==> config.mk <==
export PLATFORM = asap7
export DESIGN_NAME = noc_link_arbiter
export DESIGN_NICKNAME = d
export VERILOG_FILES = /design/src/rtl/noc_pkg.sv /design/src/rtl/noc_rr_pick.sv /design/src/rtl/noc_link_arbiter.sv
export SDC_FILE = /design/constraint.sdc
export NUM_CORES = 1
export LEC_CHECK = 0
export BUFFER_PORTS_ARGS = -buffer_cell BUFx4_ASAP7_75t_R
export CAP_MARGIN = 20
export CORE_ASPECT_RATIO = 0.8
export CORE_MARGIN = 0.5
export CORE_UTILIZATION = 57
export CORNER = BC
export CTS_CLUSTER_DIAMETER = 40
export DETAILED_ROUTE_END_ITERATION = 8
export HOLD_SLACK_MARGIN = 15.0
export MAX_ROUTING_LAYER = M5
export PLACE_DENSITY = 0.93
export SLEW_MARGIN = 20
export SYNTH_ARGS = -nofsm -noshare
export SYNTH_HDL_FRONTEND = slang
export SYNTH_SLANG_ARGS = --single-unit
==> constraint.sdc <==
# times in ps, capacitances in fF
create_clock -name i_sclk -period 430 [get_ports i_sclk]
set_input_delay 86 -clock i_sclk [delete_from_list [all_inputs] [get_ports i_sclk]]
set_output_delay 86 -clock i_sclk [all_outputs]
set_load 0.5 [all_outputs]
==> src/rtl/noc_pkg.sv <==
// Shared NoC definitions: flit geometry, source-index type, address helper.
package noc_pkg;

    localparam int DATA_WIDTH = 32;
    localparam int ADDR_WIDTH = 3;
    localparam int FLIT_WIDTH = DATA_WIDTH + ADDR_WIDTH;
    localparam int NUM_IN     = 4;
    localparam int ID_WIDTH   = $clog2(NUM_IN);

    typedef logic [ID_WIDTH-1:0]   src_id_t;
    typedef logic [FLIT_WIDTH-1:0] flit_t;

    // Destination address lives in the top ADDR_WIDTH bits of a flit.
    function automatic logic [ADDR_WIDTH-1:0] flit_addr(input flit_t f);
        return f[FLIT_WIDTH-1 -: ADDR_WIDTH];
    endfunction

endpackage

==> src/rtl/noc_rr_pick.sv <==
// Rotate-priority picker: first requester at or after ptr, wrapping.
module noc_rr_pick
    import noc_pkg::*;
#(
    parameter int N  = NUM_IN,
    parameter int IW = ID_WIDTH
) (
    input  logic [N-1:0]  req,
    input  logic [IW-1:0] ptr,
    output logic [N-1:0]  grant,
    output logic [IW-1:0] idx,
    output logic          any
);

    logic [IW:0] k;

    always_comb begin
        grant = '0;
        idx   = '0;
        any   = 1'b0;
        k     = '0;
        for (int i = 0; i < N; i++) begin
            // ptr < N, so one subtraction is enough for any N
            k = {1'b0, ptr} + (IW+1)'(i);
            if (k >= (IW+1)'(N)) begin
                k = k - (IW+1)'(N);
            end
            if (!any && req[k[IW-1:0]]) begin
                any             = 1'b1;
                idx             = k[IW-1:0];
                grant[k[IW-1:0]] = 1'b1;
            end
        end
    end

endmodule

==> src/rtl/noc_link_arbiter.sv <==
// Round-robin arbiter sharing one NoC link among NumIn requesters,
// with a 2-entry output buffer for registered outputs at full rate.
module noc_link_arbiter
    import noc_pkg::*;
#(
    parameter int FlitWidth = FLIT_WIDTH,
    parameter int NumIn     = 4,
    parameter int IdWidth   = 2
) (
    input  logic                       i_sclk,
    input  logic                       i_reset,
    input  logic [NumIn*FlitWidth-1:0] i_req_data,
    input  logic [NumIn-1:0]           i_req_valid,
    output logic [NumIn-1:0]           o_req_ready,
    output logic [FlitWidth-1:0]       o_link_data,
    output logic                       o_link_valid,
    input  logic                       i_link_ready,
    output logic [IdWidth-1:0]         o_link_src,
    output logic                       o_busy
);

    logic [IdWidth-1:0]   ptr;
    logic [IdWidth-1:0]   win;
    logic [NumIn-1:0]     grant;
    logic                 any;
    logic [1:0]           count;
    logic [1:0]           count_next;
    logic [FlitWidth-1:0] win_data;
    logic [FlitWidth-1:0] tail_data;
    logic [IdWidth-1:0]   tail_src;
    logic                 push;
    logic                 pop;

    noc_rr_pick #(
        .N  (NumIn),
        .IW (IdWidth)
    ) u_pick (
        .req   (i_req_valid),
        .ptr   (ptr),
        .grant (grant),
        .idx   (win),
        .any   (any)
    );

    assign win_data    = i_req_data[int'(win)*FlitWidth +: FlitWidth];
    assign push        = any && (count != 2'd2);
    assign pop         = o_link_valid && i_link_ready;
    assign o_req_ready = push ? grant : '0;

    always_comb begin
        count_next = count;
        if (push && !pop) begin
            count_next = count + 2'd1;
        end else if (pop && !push) begin
            count_next = count - 2'd1;
        end
    end

    // Head entry doubles as the output register; tail holds the spill.
    always_ff @(posedge i_sclk) begin
        if (i_reset) begin
            ptr          <= '0;
            count        <= '0;
            o_link_valid <= 1'b0;
            o_busy       <= 1'b0;
            o_link_data  <= '0;
            o_link_src   <= '0;
            tail_data    <= '0;
            tail_src     <= '0;
        end else begin
            count        <= count_next;
            o_link_valid <= (count_next != 2'd0);
            o_busy       <= (count_next != 2'd0);
            if (push) begin
                ptr <= (win == IdWidth'(NumIn-1)) ? '0 : win + 1'b1;
            end
            case (count)
                2'd0: begin
                    if (push) begin
                        o_link_data <= win_data;
                        o_link_src  <= win;
                    end
                end
                2'd1: begin
                    if (push && pop) begin
                        o_link_data <= win_data;
                        o_link_src  <= win;
                    end else if (push) begin
                        tail_data <= win_data;
                        tail_src  <= win;
                    end
                end
                default: begin
                    if (pop) begin
                        o_link_data <= tail_data;
                        o_link_src  <= tail_src;
                    end
                end
            endcase
        end
    end

endmodule

==> summary.md, run 1 <==
| Metric | Value |
|---|---|
| Status | finished clean |
| I/O pin cnt | 190 |
| Post-synthesis sequential area ratio | 0.317 |
| Worst slew pin tran | 128 ps |
| Worst Hold Class | flip-flop to flip-flop |
| Top post-synthesis cells by area | DFFHQNx1 32%, AND3x1 18%, OR4x1 10%, AO22x2 7.0%, NAND2x1 5.1% |
| MaxCap Viol Count | 0 |
| Fin Setup TNS | 0 ps |
| Placed Area | 89.8 sq um |
| Site row count | 37 |
| DR vias | 6470 |
| CTS tree | done |
| Fin. Hold Viols | 0 |
| First-pass GRT wire length | 2.79 mm |
| Sink Count | 79 |
| M3 WL | 811 um |
| WL final | 1.73 mm |
| Vias in the first global route | 6282 |
| Die extent in x | 13.6 um |
| Commonest non-fill, non-tap cells in the layout | 198 x BUFx4, 147 x AND3x1, 80 x INVx1 |
| # nets final | 930 |
| Worst setup EP type | output port |
| Core footprint | 126 sq um |
| CP Max Fanout | 42 |
| Min cycle time layout | 327 ps |
| Max Fclk | 3060 MHz |
| DRC Markers | 0 |
| RSZ-0062 raised after global routing | false |
| Total global-route track usage | 0.182 |
| Startpoint class of the critical path | flip-flop |
| Synth area leader | DFFHQNx1 |
| Final WS setup | 103 ps |
| CTS H-tree depth | 3 |
| Final std cells w/o fill | 862 |
| CP required | 344 ps |
| Syn_nets | 781 |
| DRT iter0 DRCs | 232 |
| Asr flop ratio synth | 0 |
| Grt total ovfl | 0 |
| Setup violations, final | 0 |
| # port buffers | 189 |
| Die area | 151 sq um |
| Syn Area/Cell | 0.115 sq um |
| Post-layout util | 0.736 |
| Via density per instance | 7.51 |
| Clock transition at the registers of the reported paths | 20 ps |
| Fin. max-slew vios | 0 |
| Mapped Cells | 634 |
| WL M2 | 617 um |
| CTS Buf Count | 9 |
| N_diodes | 0 |
| Post-CTS Hold Buffers | 0 |
| CTS root buffer | BUFx4 |
| Placement Setup Slack | 105 ps |
| Postcts setup bufs | 0 |
| Largest net degree at the start of global routing | 75 |
| Post-route cell area | 92.6 sq um |
| Max_slew headroom | 0.601 |
| Post-route ant nets | 0 |
| Leak Pwr | 63.3 nW |
| Crit Path Class | flip-flop to output port |
| Power Dens Cells | 19100 nW/um^2 |
| Most common cell after layout, fill and taps aside | BUFx4 |
| Worst-Skew Late Latency | 48 ps |
| Netlist cell types | 29 |
| Clock skew | 2.91 ps |
| Area growth syn-to-layout | 27.4% |
| Initial core utilization | 0.578 |
| CTS max path bufs | 2 |
| Detailed placement HPWL | 1.23 mm |
| Die height | 11.1 um |
| Max VDD drop | 6710 uV |
| CP arrival | 241 ps |
| Main synth FF type | DFFHQNx1 |
| RePlAce Congestion | 0.575 |
| Seq cells post-synth | 79 |
| Placed cell count | 846 |
| Pre-antenna DRT Iters | 4 |
| Synth Warn # | 1 |
| Syn Std Cell Area | 72.7 sq um |
| Yosys top cell area share | 0.317 |
| Wire per inst | 2.00 um |
| M4 Wirelength | 239 um |
| Share of cells above drive strength 1 | 0.398 |
| # resized after CTS | 0 |
| Tcrit/Tclk final | 0.760 |
==> cells by family after synthesis <==
kind of cell              share of synthesized area
xor gates and xnor gates                    0.00883
buffers and inverters                         0.125
AOI/OAI and AO/OA                             0.164
DFF                                           0.317
and+or+nand+nor                               0.385
==> flip-flops by register name, indices dropped and copies added, names as in the netlist <==
| register | cells |
|---|---|
| o_link_data | 35 |
| o_link_src | 2 |
| o_busy | 1 |
| ptr | 2 |
| tail_src | 2 |
| count | 2 |
| tail_data | 35 |
==> path summary, 6_finish.rpt <==
path	slack [ps]	endpoint	cells after the start	startpoint
setup / recovery	103	o_req_ready[2]	6	ptr[1]
setup reg to reg	122	o_link_data[27]	6	count[1]
hold reg to reg	41	o_link_src[1]	1	o_link_src[1]
hold / removal	41	o_link_src[1]	1	o_link_src[1]
==> metrics by stage <==
stage	hold WS (ps)	power [W]
CTS	41.1	0.00176
detailed placement	40.7	0.00150
global route	42.1	0.00182
floorplan	39.0	0.00132
global placement	40.6	0.00148
finish	40.6	0.00177
==> critical path, cell delays in order, from the launching register on <==
cell      delay [ps]
DFFHQNx1          52
INVx2             16
AO21x2            19
AO221x1           24
BUFx3             34
AND3x1            28
BUFx4             18
==> synth_stat cells, drive strengths merged (2+ instances only) <==
cell type,count
INV,82
BUF,64
OA21,4
NOR2,2
OR3,35
OR4,71
AND2,8
AO21,42
NAND2,42
OR2,2
OA211,6
DFFHQN,79
XNOR2,3
AOI211,2
AO22,37
AOI21,2
AND3,147
==> layout make-up <==
cell class                 count  area [sq um]
multi-input combinational    409          40.6
fill                         595          33.1
sequential                    79          23.0
timing repair buffer         202          20.4
inverter                      82          3.63
clock buffer                  13          2.46
tap                           74          2.16
clock inverter                 3         0.262
==> power by group <==
group / switching, W / leakage [nW] / total, W / internal [W]
clock network: 0.000109 / 2.48 / 0.000272 / 0.000163
registers: 0.0000777 / 12.9 / 0.000556 / 0.000478
logic: 0.000450 / 47.9 / 0.000942 / 0.000492
==> per-layer routing <==
metal | part of all wire | global-route usage | up-vias
M5 | 0.034 | 0.0337 | 0
M3 | 0.47 | 0.274 | 527
M6 | 0 | - | 0
M1 | - | - | 2531
M2 | 0.36 | 0.329 | 3296
M7 | 0 | - | -
M4 | 0.14 | 0.0453 | 116
Power figures use the tool's default switching activity.
==> run 2: changes to the inputs <==
- CORE_UTILIZATION: 57 -> 52
- PLACE_DENSITY: 0.93 -> 0.86
- clock period: 430 -> 320 ps (I/O delays scaled with it)
==> run 2 against run 1 <==
  * Hold slack better by 1.1 ps
  * Combinational power up 37%
  * Design area about the same
  * Via count down 1.3%
  * Critical endpoint unchanged
  * Highest routed layer unchanged
==> summary.md, run 2 (synthesis results as in run 1) <==
| Metric | Value |
|---|---|
| DRT iter0 DRCs | 177 (-24%) |
| Min cycle time layout | 288 ps |
| Leak Pwr | 63.0 nW (-0.40%) |
| Worst setup EP type | output port |
| CTS Buf Count | 9 (unchanged) |
| Vias in the first global route | 6078 (-3.2%) |
| Core footprint | 139 sq um (+10%) |
| Fin. max-slew vios | 0 (unchanged) |
| MaxCap Viol Count | 0 (unchanged) |
| DRC Markers | 0 (unchanged) |
| CP required | 256 ps (-88 ps) |
| Site row count | 39 (+5.4%) |
| Grt total ovfl | 0 (unchanged) |
| Post-route ant nets | 0 (unchanged) |
| N_diodes | 0 (unchanged) |
| WL M2 | 640 um (+3.7%) |
| Power Dens Cells | 25100 nW/um^2 (+31%) |
| Post-CTS Hold Buffers | 0 (unchanged) |
| Placement Setup Slack | 32.8 ps (-72.0 ps) |
| Status | finished clean |
| Fin. Hold Viols | 0 (unchanged) |
| Post-layout util | 0.667 (-0.0699) |
| CP arrival | 224 ps (-17 ps) |
| Sink Count | 79 (unchanged) |
| Final WS setup | 32.4 ps (-70.6 ps) |
| Postcts setup bufs | 0 (unchanged) |
| Hold-critical path depth | 1 (unchanged) |
| Tcrit/Tclk final | 0.899 |
| Die height | 11.6 um (+4.3%) |
| # resized after CTS | 0 (unchanged) |
| Worst slew pin tran | 159 ps (+31.0 ps) |
| Fin Setup TNS | 0 ps (unchanged) |
| CP Max Fanout | 42 (unchanged) |
| Max_slew headroom | 0.504 (-0.0970) |
| Commonest non-fill, non-tap cells in the layout | 198 x BUFx4, 147 x AND3x1, 80 x INVx1 |
| M4 Wirelength | 226 um (-5.4%) |
| Top flop regs | o_link_data (35), tail_data (35) |
| Wire per inst | 1.98 um (-1.4%) |
| Via density per instance | 7.34 (-2.2%) |
| CTS tree | done |
| DR vias | 6387 (-1.3%) |
| Worst-Skew Late Latency | 48 ps (about the same) |
| Die extent in x | 14.2 um (+4.4%) |
| Total global-route track usage | 0.164 (-0.0180) |
| RePlAce Congestion | 0.605 (+5.2%) |
| I/O pin cnt | 190 (unchanged) |
| Slowest cell on the critical path | DFFHQNx1 |
| Placed cell count | 854 (+0.95%) |
| Max incr delay on CP | 50 ps (about the same) |
| Reg2reg path depth | 5 (-1) |
| Pre-antenna DRT Iters | 4 (unchanged) |
| First-pass GRT wire length | 2.73 mm (-2.3%) |
| Clock transition at the registers of the reported paths | 21 ps (about the same) |
| Most common cell after layout, fill and taps aside | BUFx4 |
| Largest net degree at the start of global routing | 74 (-1.3%) |
| CTS root buffer | BUFx4 |
| Detailed placement HPWL | 1.22 mm (-0.32%) |
| Area growth syn-to-layout | 27.2% (about the same) |
| # nets final | 934 (+0.43%) |
| Final Power | 0.00232 W (+31%) |
| M3 WL | 788 um (-2.8%) |
| Final std cells w/o fill | 870 (+0.93%) |
| # port buffers | 189 (unchanged) |
| RSZ-0062 raised after global routing | false |
| Initial core utilization | 0.524 (-0.0544) |
| Setup violations, final | 0 (unchanged) |
| CTS H-tree depth | 3 (unchanged) |
| WL final | 1.72 mm (-0.46%) |
| CTS max path bufs | 2 (unchanged) |
| Share of cells above drive strength 1 | 0.403 (+0.00430) |
| Worst Hold Class | flip-flop to flip-flop |
| Crit path cell chain | AND2x2 > AO21x2 > AO221x1 > BUFx6f > AND3x1 > BUFx4 |
| Die area | 165 sq um (+8.8%) |
| Clock skew | 2.94 ps (+0.0246 ps) |
| Max VDD drop | 8690 uV (+30%) |
| Crit Path Class | flip-flop to output port |
| Max Fclk | 3480 MHz |
| Startpoint class of the critical path | flip-flop |
[run 2: cell types whose count changed in the layout (fill, tap and decap cells not counted), sizes merged]
cell and delta:
BUF +3, INV +1
[run 2: path summary, 6_finish.rpt]
kind                            slack [ps]        endpoint     startpoint
worst min register to register          42   o_link_src[1]  o_link_src[1]
worst max register to register          64   tail_data[14]       count[1]
worst max-delay path                    32  o_req_ready[2]         ptr[1]
worst min-delay path                    42   o_link_src[1]  o_link_src[1]
[run 2: layout make-up]
cell class,count,area [sq um]
fill,724,46.3
timing repair buffer,206,20.8
clock inverter,4,0.394
tap,78,2.27
inverter,82,3.63
multi-input combinational,409,40.6
clock buffer,12,1.71
sequential,79,23.0
[run 2: through the flow]
step | instance area (sq um) | hold slack (ps)
2_1_floorplan | 72.7 | 39.0
3_3_place_gp | 90.4 | 40.6
3_5_place_dp | 90.4 | 41.2
4_1_cts | 92.5 | 41.8
5_1_grt | 92.5 | 42.9
6_report | 92.5 | 41.7
[run 2: critical path, delay by kind of cell (launching register included)]
kind                   cells  cell delay, ps
buffers and inverters      2              37
AOI/OAI and AO/OA          2              46
DFF                        1              50
and+or+nand+nor            2              39
[run 2: layer usage]
layer,up-vias,share of wire,global-route usage
M7,-,0,-
M6,0,0,-
M5,0,0.037,0.0326
M4,95,0.13,0.0451
M3,503,0.46,0.243
M2,3250,0.37,0.296
M1,2539,-,-
[run 2: report_power, final]
group	internal, W	leakage (nW)	switching [W]	total [W]
sequential	0.000642	12.9	0.0000964	0.000738
combinational	0.000671	48.4	0.000615	0.00129
clock	0.000147	1.77	0.000146	0.000293
total	0.00146	63.0	0.000857	0.00232
==> run 3: changes to the inputs <==
- CORE_UTILIZATION: 52 -> 53
- CTS_BUF_LIST: default -> BUFx8_ASAP7_75t_R
- PLACE_DENSITY: 0.86 -> 0.87
==> run 3 against run 2 <==
  * Clock skew fell by 0.16 ps
  * Clock power rose by 7.5%
  * Hold slack barely moved
  * Routed wire length fell by 0.17%
  * Clock-buffer cell count fell by 1
  * Die area fell by 1.7%
  * Sequential share of layout area fell by 0.071 points
  * Critical path type unchanged
==> summary.md, run 3 (synthesis results as in run 1) <==
| Metric | Value |
|---|---|
| Postcts setup bufs | 0 (unchanged) |
| Die area | 162 sq um (-1.7%) |
| Status | finished clean |
| Power Dens Cells | 25100 nW/um^2 (+0.31%) |
| Sink Count | 79 (unchanged) |
| Area growth syn-to-layout | 27.6% |
| Max_slew headroom | 0.509 (+0.00520) |
| Via density per instance | 7.47 (+1.7%) |
| Post-route ant nets | 0 (unchanged) |
| Worst Hold Class | flip-flop to flip-flop |
| Crit Path Class | flip-flop to output port |
| DRC Markers | 0 (unchanged) |
| Most common cell after layout, fill and taps aside | BUFx4 |
| Share of cells above drive strength 1 | 0.400 (-0.00278) |
| CP arrival | 194 ps (-30 ps) |
| Worst path bufs/invs | 1 (-1) |
| Die extent in x | 14.1 um (-0.88%) |
| CP Max Fanout | 5 (-88%) |
| MaxCap Viol Count | 0 (unchanged) |
| Vias in the first global route | 6194 (+1.9%) |
| Tcrit/Tclk final | 0.806 (-0.0930) |
| Area occupied by registers | 23.0 sq um (unchanged) |
| Post-CTS Hold Buffers | 0 (unchanged) |
| Worst setup EP type | output port |
| Detailed placement HPWL | 1.23 mm (+0.76%) |
| Site row count | 38 (-2.6%) |
| Leak Pwr | 63.1 nW (+0.13%) |
| CTS H-tree depth | 3 (unchanged) |
| Grt total ovfl | 0 (unchanged) |
| Worst-Skew Late Latency | 42 ps (-6 ps) |
| Pre-antenna DRT Iters | 4 (unchanged) |
| N_diodes | 0 (unchanged) |
| DRT iter0 DRCs | 203 (+15%) |
| Worst slew pin tran | 157 ps (-1.66 ps) |
| Worst R2R Setup Slack | 74 ps (+10 ps) |
| Startpoint class of the critical path | flip-flop |
| RePlAce Congestion | 0.589 (-2.6%) |
| Filler Cell Count | 674 (-6.9%) |
| Die height | 11.5 um (-0.86%) |
| Crit path cell chain | AND2x2 > AO21x2 > AOI221x1 > AND3x1 > BUFx4 |
| Multi-input logic area | 40.6 sq um (about the same) |
| First-pass GRT wire length | 2.79 mm (+2.3%) |
| WL final | 1.72 mm (-0.17%) |
| Delay-heaviest family, CP | flip-flops |
| CP required | 256 ps (about the same) |
| Wire per inst | 1.98 um (+0.29%) |
| # port buffers | 189 (unchanged) |
| RSZ-0062 raised after global routing | false |
| Slowest cell on the critical path | DFFHQNx1 |
| Max Fclk | 3880 MHz (+12%) |
| Clock transition at the registers of the reported paths | 14 ps (-6 ps) |
| CTS Buf Count | 9 (unchanged) |
| DR vias | 6467 (+1.3%) |
| # nets final | 932 (-0.21%) |
| CTS root buffer | BUFx8 |
| Total global-route track usage | 0.169 (+0.00480) |
| Max incr delay on CP | 48 ps (-2 ps) |
| Fin. max-slew vios | 0 (unchanged) |
| Commonest non-fill, non-tap cells in the layout | 189 x BUFx4, 147 x AND3x1, 80 x INVx1 |
| CTS tree | done |
| Fin. Hold Viols | 0 (unchanged) |
| Largest net degree at the start of global routing | 74 (unchanged) |
| Setup violations, final | 0 (unchanged) |
| Fin Setup TNS | 0 ps (unchanged) |
| # resized after CTS | 0 (unchanged) |
| Post-layout util | 0.695 (+0.0280) |
| Min cycle time layout | 258 ps (-29.8 ps) |
| Core footprint | 134 sq um (-3.8%) |
| Clock skew | 2.78 ps (-0.162 ps) |
| Initial core utilization | 0.544 (+0.0205) |
| Top flop regs | o_link_data (35), tail_data (35) |
| CTS max path bufs | 2 (unchanged) |
| Max VDD drop | 8280 uV (-4.7%) |
| I/O pin cnt | 190 (unchanged) |
run 3: cell count changes in the layout (fill, tap and decap cells not counted), sizes merged:
cell	before	now
BUF	218	215
CKINVDC	0	1
run 3: final timing paths:
kind | startpoint | to | cells after the start
min reg2reg | o_link_src[0] | o_link_src[0] | 1
max | ptr[1] | o_req_ready[1] | 5
max reg2reg | ptr[1] | tail_data[16] | 7
min | o_link_src[0] | o_link_src[0] | 1
run 3: metal layers:
layer  global-route usage  wire length, um  share of wire
M5                 0.0362               67          0.039
M2                  0.311              635           0.37
M4                 0.0456              228           0.13
M3                  0.243              784           0.46
M7                      -                0              0
M6                      -                0              0
run 3: power by group:
group          total [W]  switching (W)  internal (W)
registers       0.000739      0.0000934      0.000645
logic            0.00128       0.000613      0.000663
clock network   0.000315       0.000149      0.000166
run 3: cell type report:
type                    count  area share
repair buffers            204       0.223
multi-input cells         409       0.438
flip-flops and latches     79       0.248
inverters                  82      0.0391
clock buffers              11      0.0208
well taps                  76      0.0239
clock inverters             5     0.00739
run 3: per-stage QoR:
| stage | setup WS (ps) | area [sq um] | hold slack, ps | cells | total power [W] |
|---|---|---|---|---|---|
| 4_1_cts | 62.7 | 92.7 | 41.8 | 866 | 0.00233 |
| 3_5_place_dp | 32.8 | 90.1 | 41.1 | 850 | 0.00202 |
| 5_1_grt | 54.2 | 92.7 | 44.0 | 866 | 0.00241 |
| 2_1_floorplan | 87.5 | 72.7 | 39.0 | 634 | 0.00177 |
| 3_3_place_gp | 37.6 | 90.1 | 40.6 | 850 | 0.00200 |
| 6_report | 62.2 | 92.7 | 41.7 | 866 | 0.00233 |
